[config.mk]
export PLATFORM = ihp-sg13g2
export DESIGN_NAME = cordic_sincos_pipe
export DESIGN_NICKNAME = d
export VERILOG_FILES = /design/src/rtl/cordic_pkg.sv /design/src/rtl/cordic_stage.sv /design/src/rtl/cordic_sincos_pipe.sv
export SDC_FILE = /design/constraint.sdc
export NUM_CORES = 2
export LEC_CHECK = 0
export BUFFER_PORTS_ARGS = -buffer_cell sg13g2_buf_4
export CORE_MARGIN = 24
export CORE_UTILIZATION = 53
export DETAILED_ROUTE_END_ITERATION = 8
export GPL_ROUTABILITY_DRIVEN = 0
export PLACE_DENSITY = 0.68
export SYNTH_ARGS = -nofsm -noshare
export SYNTH_HDL_FRONTEND = slang
export SYNTH_HIERARCHICAL = 1
export SYNTH_SLANG_ARGS = --single-unit
[constraint.sdc]
create_clock -name clk -period 35.6 [get_ports clk]
set_clock_uncertainty 0.15 [all_clocks]
set_input_delay 8.9 -clock clk [delete_from_list [all_inputs] [get_ports clk]]
set_output_delay 8.9 -clock clk [all_outputs]
set_load 0.1 [all_outputs]
[src/rtl/cordic_pkg.sv]
// Shared constants, table builders, float helpers and the stage control payload
// for the pipelined CORDIC sin/cos rotator.
package cordic_pkg;

    typedef struct packed {
        logic valid;
        logic neg;
        logic err;
    } stage_ctrl_t;

    function automatic real pow2(input int unsigned n);
        real r;
        r = 1.0;
        for (int i = 0; i < int'(n); i++) r = r * 2.0;
        return r;
    endfunction

    // Real-to-longint cast rounds to nearest.
    function automatic longint round_q(input real v, input int unsigned width);
        return longint'(v * pow2(width));
    endfunction

    function automatic longint pi_q(input int unsigned width);
        return round_q(3.14159265358979323846, width);
    endfunction

    function automatic longint half_pi_q(input int unsigned width);
        return round_q(1.57079632679489661923, width);
    endfunction

    function automatic longint k_q(input int unsigned width);
        return round_q(0.6072529350, width);
    endfunction

    function automatic longint atan_q(input int unsigned i, input int unsigned width);
        real x;
        real r;
        case (i)
            0:       r = 0.78539816339744831;
            1:       r = 0.46364760900080612;
            2:       r = 0.24497866312686414;
            3:       r = 0.12435499454676144;
            default: begin
                // Series tail below 2^-28 for i >= 4.
                x = 1.0 / pow2(i);
                r = x - x * x * x / 3.0 + x * x * x * x * x / 5.0;
            end
        endcase
        return round_q(r, width);
    endfunction

    // Earlier stages take the leftover iterations.
    function automatic int unsigned first_iter(input int unsigned s, input int unsigned iterations,
                                               input int unsigned stages);
        int unsigned base;
        int unsigned rem;
        base = iterations / stages;
        rem  = iterations % stages;
        return s * base + ((s < rem) ? s : rem);
    endfunction

    // |f| scaled by 2^width, truncated; valid for exponents below 129 and width < 46.
    function automatic logic [63:0] unpack_mag(input logic [31:0] f, input int unsigned width);
        logic [63:0] m;
        int          rsh;
        m   = 64'({1'b1, f[22:0]}) << 24;
        rsh = 174 - int'(width) - int'(f[30:23]);
        if (f[30:23] == 8'd0 || rsh >= 64) return '0;
        if (rsh <= 0) return m;
        return m >> rsh;
    endfunction

    // Signed fixed point (width fraction bits) to float32, mantissa truncated.
    function automatic logic [31:0] pack_float(input logic [63:0] v, input int unsigned width);
        logic [63:0] mag;
        logic [31:0] f;
        int          p;
        mag = v[63] ? -v : v;
        f   = '0;
        p   = -1;
        for (int i = 0; i < 64; i++) begin
            if (mag[i]) p = i;
        end
        if (p >= 0) begin
            f[31]    = v[63];
            f[30:23] = 8'(p - int'(width) + 127);
            if (p >= 23) f[22:0] = 23'(mag >> (p - 23));
            else         f[22:0] = 23'(mag << (23 - p));
        end
        return f;
    endfunction

endpackage

[src/rtl/cordic_stage.sv]
// One pipeline stage: unrolled CORDIC micro-rotations for iterations [LO, HI)
// followed by the stage register, which loads only when the pipeline advances.
module cordic_stage
    import cordic_pkg::*;
#(
    parameter int unsigned WIDTH = 22,
    parameter int unsigned LO    = 0,
    parameter int unsigned HI    = 1,
    parameter int unsigned TAG_W = 4
) (
    input  logic                   clk,
    input  logic                   reset,
    input  logic                   advance,
    input  stage_ctrl_t            in_ctrl,
    input  logic signed [WIDTH+1:0] in_x,
    input  logic signed [WIDTH+1:0] in_y,
    input  logic signed [WIDTH+1:0] in_z,
    input  logic [TAG_W-1:0]       in_tag,
    output stage_ctrl_t            out_ctrl,
    output logic signed [WIDTH+1:0] out_x,
    output logic signed [WIDTH+1:0] out_y,
    output logic signed [WIDTH+1:0] out_z,
    output logic [TAG_W-1:0]       out_tag
);

    localparam int unsigned DW = WIDTH + 2;
    localparam int unsigned NI = HI - LO;

    typedef logic [NI-1:0][DW-1:0] atan_tab_t;

    function automatic atan_tab_t build_atan();
        atan_tab_t t;
        for (int i = 0; i < int'(NI); i++) t[i] = DW'(atan_q(LO + i, WIDTH));
        return t;
    endfunction

    localparam atan_tab_t ATAN_TAB = build_atan();

    logic signed [DW-1:0] x_c, y_c, z_c, xs, ys;

    always_comb begin
        x_c = in_x;
        y_c = in_y;
        z_c = in_z;
        xs  = '0;
        ys  = '0;
        for (int i = 0; i < int'(NI); i++) begin
            xs = x_c >>> (int'(LO) + i);
            ys = y_c >>> (int'(LO) + i);
            if (z_c[DW-1]) begin
                x_c = x_c + ys;
                y_c = y_c - xs;
                z_c = z_c + $signed(ATAN_TAB[i]);
            end else begin
                x_c = x_c - ys;
                y_c = y_c + xs;
                z_c = z_c - $signed(ATAN_TAB[i]);
            end
        end
    end

    always_ff @(posedge clk) begin
        if (reset) begin
            out_ctrl <= '0;
            out_x    <= '0;
            out_y    <= '0;
            out_z    <= '0;
            out_tag  <= '0;
        end else if (advance) begin
            out_ctrl <= in_ctrl;
            out_x    <= x_c;
            out_y    <= y_c;
            out_z    <= z_c;
            out_tag  <= in_tag;
        end
    end

endmodule

[src/rtl/cordic_sincos_pipe.sv]
// Pipelined CORDIC sin/cos of a float32 angle with valid/ready handshake, tag
// pass-through, quadrant folding over [-pi, pi] and an out-of-range flag.
module cordic_sincos_pipe
    import cordic_pkg::*;
#(
    parameter int unsigned WIDTH      = 22,
    parameter int unsigned ITERATIONS = 16,
    parameter int unsigned STAGES     = 4,
    parameter int unsigned TAG_W      = 4
) (
    input  logic             clk,
    input  logic             reset,
    input  logic             clk_en,
    input  logic             in_valid,
    output logic             in_ready,
    input  logic [31:0]      angle,
    input  logic [TAG_W-1:0] in_tag,
    output logic             out_valid,
    input  logic             out_ready,
    output logic [31:0]      sin_out,
    output logic [31:0]      cos_out,
    output logic             out_err,
    output logic [TAG_W-1:0] out_tag
);

    localparam int unsigned DW = WIDTH + 2;
    localparam int unsigned FW = WIDTH + 4;
    localparam logic [FW-1:0]        PI_F      = FW'(pi_q(WIDTH));
    localparam logic [FW-1:0]        HALF_PI_F = FW'(half_pi_q(WIDTH));
    localparam logic signed [DW-1:0] K_D       = DW'(k_q(WIDTH));

    logic advance;

    stage_ctrl_t          ctrl [STAGES+1];
    logic signed [DW-1:0] xs   [STAGES+1];
    logic signed [DW-1:0] ys   [STAGES+1];
    logic signed [DW-1:0] zs   [STAGES+1];
    logic [TAG_W-1:0]     tags [STAGES+1];

    assign advance  = clk_en & (~out_valid | out_ready);
    assign in_ready = advance & ~reset;

    // Front end: unpack, fold into [-pi/2, pi/2], flag |angle| > pi.
    logic [FW-1:0]        mag, fmag;
    logic                 big, fold, fsign;
    stage_ctrl_t          ctrl_fe;
    logic signed [DW-1:0] z_fe;

    always_comb begin
        mag           = FW'(unpack_mag(angle, WIDTH));
        big           = angle[30:23] >= 8'd129;
        fold          = mag > HALF_PI_F;
        fmag          = fold ? PI_F - mag : mag;
        fsign         = angle[31] ^ fold;
        ctrl_fe.valid = in_valid & in_ready;
        ctrl_fe.neg   = fold;
        ctrl_fe.err   = big | (mag > PI_F);
        z_fe          = fsign ? -$signed(DW'(fmag)) : $signed(DW'(fmag));
    end

    assign ctrl[0] = ctrl_fe;
    assign xs[0]   = K_D;
    assign ys[0]   = '0;
    assign zs[0]   = z_fe;
    assign tags[0] = in_tag;

    for (genvar s = 0; s < int'(STAGES); s++) begin : g_stage
        cordic_stage #(
            .WIDTH (WIDTH),
            .LO    (first_iter(s, ITERATIONS, STAGES)),
            .HI    (first_iter(s + 1, ITERATIONS, STAGES)),
            .TAG_W (TAG_W)
        ) u_stage (
            .clk      (clk),
            .reset    (reset),
            .advance  (advance),
            .in_ctrl  (ctrl[s]),
            .in_x     (xs[s]),
            .in_y     (ys[s]),
            .in_z     (zs[s]),
            .in_tag   (tags[s]),
            .out_ctrl (ctrl[s+1]),
            .out_x    (xs[s+1]),
            .out_y    (ys[s+1]),
            .out_z    (zs[s+1]),
            .out_tag  (tags[s+1])
        );
    end

    // Back end: undo the fold, pack, force zero on out-of-range.
    logic signed [DW-1:0] cos_fx, sin_fx;

    always_comb begin
        cos_fx  = ctrl[STAGES].neg ? -xs[STAGES] : xs[STAGES];
        sin_fx  = ctrl[STAGES].neg ? -ys[STAGES] : ys[STAGES];
        cos_out = ctrl[STAGES].err ? '0 : pack_float(64'(cos_fx), WIDTH);
        sin_out = ctrl[STAGES].err ? '0 : pack_float(64'(sin_fx), WIDTH);
    end

    assign out_valid = ctrl[STAGES].valid;
    assign out_err   = ctrl[STAGES].err;
    assign out_tag   = tags[STAGES];

endmodule

Word-level counts from Yosys, hierarchy flattened
Cells that the tools add are included.
{ "word_totals": {"out_inout_bits": 71, "ff_bits": 292, "word_cells": 349} }
{ "classes": {"n_mux": 193, "add_sub_neg": 105, "reduce_logical": 2, "n_bitwise": 8, "n_lt_le_gt_ge": 9, "shift": 5} }
{ "op_table": {"columns": ["operator", "count"], "rows": [
  ["32-bit 2-to-1 mux", 132],
  ["24-bit 2-to-1 mux", 50],
  ["64-bit 2-to-1 mux", 2],
  ["64-bit negation", 2],
  ["64-bit by 32-bit << shifter with 23-bit output", 2],
  ["64-bit by 32-bit right shift with 23-bit output", 2],
  ["26-bit 2-to-1 mux", 4],
  ["24-bit negation", 3],
  ["32-bit by 1-bit >= comparator with 1-bit output (second input constant)", 2],
  ["32-bit by 6-bit >= comparator with 1-bit output (second input constant)", 2],
  ["32-bit by 6-bit subtractor with 32-bit output (second input constant)", 2],
  ["6-bit by 32-bit subtractor with 32-bit output (first input constant)", 2],
  ["24-bit by 10-bit adder with 24-bit output", 2],
  ["24-bit by 11-bit adder with 24-bit output", 2],
  ["24-bit by 12-bit adder with 24-bit output", 2],
  ["24-bit by 13-bit adder with 24-bit output", 2],
  ["24-bit by 14-bit adder with 24-bit output", 2],
  ["24-bit by 15-bit adder with 24-bit output", 2],
  ["24-bit by 16-bit adder with 24-bit output", 2],
  ["24-bit by 16-bit adder with 24-bit output (second input constant)", 2],
  ["24-bit by 17-bit adder with 24-bit output", 2],
  ["24-bit by 18-bit adder with 24-bit output", 2],
  ["24-bit by 19-bit adder with 24-bit output", 2],
  ["24-bit by 20-bit adder with 24-bit output", 2],
  ["64 further kinds", 93]
]} }

Depth between registers and ports, before layout
{ "logic_depth": {"word_depth": 73, "mapped_depth": 81, "mapped_depth_nobuf": 54} }

Hierarchy
Netlist, hierarchy kept.
{ "by_module_without_submodules": {"columns": ["module", "area_each_um2", "instances", "cells_per_inst"], "rows": [
  ["cordic_stage at g_stage[1].u_stage", 49052.1, 1, 4457],
  ["cordic_stage at g_stage[0].u_stage", 46412.7, 1, 4222],
  ["cordic_stage at g_stage[3].u_stage", 39904.3, 1, 3673],
  ["cordic_stage at g_stage[2].u_stage", 39324.6, 1, 3476],
  ["cordic_sincos_pipe", 18505.2, 1, 1728]
]} }

Worst setup path before layout
No wires, ideal clock.
{ "synth_timing": {"path_kind": "input-to-output", "from": "in out_ready", "to": "out in_ready", "n_path_buf": 0, "path_stages": 3, "arrival_time_ps": 9759, "path_slack_ps": 16791, "required_time_ps": 26550, "path_cell_list": "nand2b_1 -> and2_1 -> nor2b_1"} }
{ "synth_via": {"elab_chain_cells": 3} }
{ "synth_rtl": {"columns": ["item", "line", "text"], "rows": [
  ["from (decl)", "cordic_sincos_pipe.sv:19", "input logic out_ready,"],
  ["1-bit bitwise OR", "cordic_sincos_pipe.sv:40", "assign advance = clk_en & (~out_valid | out_ready);"],
  ["1-bit AND", "cordic_sincos_pipe.sv:40", null],
  ["via advance", "cordic_sincos_pipe.sv:32", "logic advance;"],
  ["1-bit AND", "cordic_sincos_pipe.sv:41", "assign in_ready = advance & ~reset;"],
  ["to (decl)", "cordic_sincos_pipe.sv:15", "output logic in_ready,"]
]} }
The timed path passes the listed nets, and every way through them passes these cells.

Final worst setup path
{ "layout_timing": {"from": "in angle[23]", "to": "reg g_stage[0].u_stage.out_x[23]"} }
{ "layout_via": {"elab_chain_cells": 17, "word_cells_on_any_way": 43, "classes_between": "add/sub: 19; order compare: 3; shift: 1; mux: 17; bitwise: 1; reduce/logical: 2"} }
{ "layout_rtl": {"columns": ["item", "line", "text"], "rows": [
  ["from (decl)", "cordic_sincos_pipe.sv:16", "input logic [31:0] angle,"],
  ["8-bit by 8-bit subtractor with 9-bit output", "cordic_pkg.sv:67", "rsh = 174 - int'(width) - int'(f[30:23]);"],
  ["9-bit by 1-bit less-or-equal comparator with 1-bit output", "cordic_pkg.sv:69", "if (rsh <= 0) return m;"],
  ["1-bit 2-to-1 mux (2 in a row)", "cordic_pkg.sv:69", null],
  ["26-bit 2-to-1 mux", "cordic_pkg.sv:70", "return m >> rsh;"],
  ["26-bit 2-to-1 mux (*)", "cordic_pkg.sv:69", null],
  ["24-bit subtractor or 26-bit by 23-bit > comparator with 1-bit output (tied branches)", "cordic_sincos_pipe.sv:53, cordic_sincos_pipe.sv:52", null],
  ["24-bit 2-to-1 mux", "cordic_sincos_pipe.sv:53", "fmag = fold ? PI_F - mag : mag;"],
  ["24-bit negation", "cordic_sincos_pipe.sv:58", "z_fe = fsign ? -$signed(DW'(fmag)) : $signed(DW'(fmag));"],
  ["24-bit 2-to-1 mux (*)", "cordic_sincos_pipe.sv:58", null],
  ["via z_fe[23]", "cordic_sincos_pipe.sv:47", "logic signed [DW-1:0] z_fe;"],
  ["24-bit by 23-bit subtractor with 24-bit output (tied with other cells)", "cordic_stage.sv:57", "z_c = z_c - $signed(ATAN_TAB[i]);"],
  ["24-bit 2-to-1 mux (tied with other cells) (2 in a row)", "cordic_stage.sv:50", "if (z_c[DW-1]) begin"],
  ["24-bit by 22-bit subtractor with 24-bit output (tied with other cells)", "cordic_stage.sv:55", "x_c = x_c - ys;"],
  ["24-bit 2-to-1 mux (tied with other cells)", "cordic_stage.sv:50", null],
  ["24-bit by 21-bit subtractor with 24-bit output (tied with other cells)", "cordic_stage.sv:55", null],
  ["24-bit 2-to-1 mux (*)", "cordic_stage.sv:50", null],
  ["to (signal assigned)", "cordic_stage.sv:65", "out_x <= '0;"],
  ["to (signal assigned)", "cordic_stage.sv:71", "out_x <= x_c;"],
  ["to (decl)", "cordic_stage.sv:20", "output logic signed [WIDTH+1:0] out_x,"]
]} }
Mark *: on every way through the listed nets, which the timed path passes. The rest lies on a longest branch. The select of a mux whose other input is x is not followed.
A chain may end at the register's enable or synchronous reset.

==> metrics.cfg <==
[timing]
hold_violations = 0
slew_violations = 0
worst_slew_pin_slew_ns = 1.031
setup_tns_ns = 0
fin_crit_sh = 0.5806
drv_fanout = 0
fmax_mhz = 48.38
finalSetupViolCount = 0
period_needed_ns = 20.67
rsz0062_at_grt = false
relSlewSlack = 0.5889

[final_layout]
final_core_util = 0.5016
layout-drive-gt1-share = 0.03039
mostFrequentLayoutCell = nor2_1
nets = 16360
layout.cells.most_common_list = 1635 x nor2_1, 1550 x xnor2_1, 1423 x nand2_1, 1343 x o21ai_1, 1312 x a21oi_1
regArea_sq_mm = 0.01342
area_growth_pct = -5.873
fill_cells = 22500
multi_input_area_sq_mm = 0.1473

[die]
taps = 0
core_area_sq_mm = 0.3538
dieWidth_microns = 644.4
fp.dieH_microns = 644.4
start_util = 0.5329
rows = 157
io_pins = 112
die_area_sq_mm = 0.4153

[clock_network]
numCtsBuffers = 44
postCtsSetupRepairBufs = 0
cts.htree.levels = 3
clk_latency_ns = 0.33
ctsHoldBuffers = 0
root_buffer = buf_16
clkTransAtPathRegs_ns = 0.03
clk_path_buf_depth = 3
cts_tree = done
ctsResizeCount = 0
cts_sinks = 274

[global_routing]
gr-usage-all-layers = 0.1317
antenna_found_initial = 1
grt_max_degree = 32
grt_pass1_wl_microns = 690000
grt_pass1_vias = 107400
overflow = 0

[route]
drt_iter0_drc = 8503
metal4_length_microns = 33850
ant_nets = 0
drt_first_pass_iters = 6
drt-total-wl_microns = 446500
via_per_inst = 7.078
wl_metal2_microns = 211400
wire_per_inst_microns = 27.35
metal3_length_microns = 199600
vias = 115500
drc = 0

[setup_path]
crit_arrival_ns = 20.71
cp_top_family = compound AO/OA/AOI/OAI gates
critPathSlowestCell = a221oi_1
start_kind = input port
cp.buffers_inverters = 13
reg2reg_slack_ns = 24.27
end_kind = flop
crit_top_cell = o21ai_1
path_max_fanout = 8
required_ns = 35.64
crit_type = in -> reg
worst_path_largest_cell_delay_ns = 0.44

[min_path]
min_path_type = reg -> reg

[yosys]
syn_inst = 17230
postSynthAreaPerCell_sq_um = 10.94
ys_warn_count = 7
syn_area_sq_mm = 0.1885

[job]
maxCapViolCount = 0

[placed_design]
dpl.hpwl_microns = 374900
io_buffers = 109

[outcome]
run_status = finished clean

## cell type report
class                   count  area share
multi-input cells       13990      0.8304
flip-flops and latches    274     0.07564
repair buffers           1151     0.05153
inverters                 525     0.01630
tie cells                 328     0.01341
clock buffers              50     0.01266
clock inverters             2  0.00007157
diodes                      1  0.00003067
## flip-flops by register name, summed over array words and instances, names as in the netlist
register                  count
g_stage.u_stage/out_tag      16
g_stage.u_stage/out_x        96
g_stage.u_stage/out_z        54
g_stage.u_stage/out_ctrl     12
g_stage.u_stage/out_y        96
## through the flow
step | cells | worst slack (ns) | instance area, sq um | hold WS [ns]
after floorplan | 17550 | 16.79 | 190900 | 0.1116
after global placement | 16270 | 15.17 | 175200 | 0.1408
after detailed placement | 16270 | 14.88 | 175200 | 0.1441
after CTS | 16320 | 15.29 | 177400 | 0.1518
after global routing | 16320 | 14.09 | 177400 | 0.1691
final | 16320 | 14.93 | 177500 | 0.1528
## routing by layer
layer | up-vias | track usage | part of all wire
Metal4 | 111 | 0.006892 | 0.076
Metal1 | 56940 | - | -
Metal2 | 53640 | 0.3142 | 0.47
Metal3 | 4838 | 0.2139 | 0.45
Metal5 | - | 0.001162 | 0.0037
## worst reg2reg max path: cells and delay by family, from the launching register on
kind                   cells  stage delay, ns
multiplexers               3            0.62
AND/OR/NAND/NOR           14            3.79
XOR/XNOR                   2            0.64
buffers and inverters      5            1.21
AO/OA/AOI/OAI             19            4.59
flip-flops                 1            0.19
## worst paths after layout
kind                                 startpoint                            end  cells past startpoint
setup reg to reg   g_stage[2].u_stage/out_z[23]   g_stage[3].u_stage/out_y[22]                     43
hold reg to reg   g_stage[1].u_stage/out_tag[2]  g_stage[2].u_stage/out_tag[2]                      2
hold / removal    g_stage[1].u_stage/out_tag[2]  g_stage[2].u_stage/out_tag[2]                      2
setup / recovery                      angle[23]   g_stage[0].u_stage/out_x[23]                     63
Power is left out: the tool's default activity adds up to more than one toggle a clock period on the data nets, which glitch-free logic cannot reach.
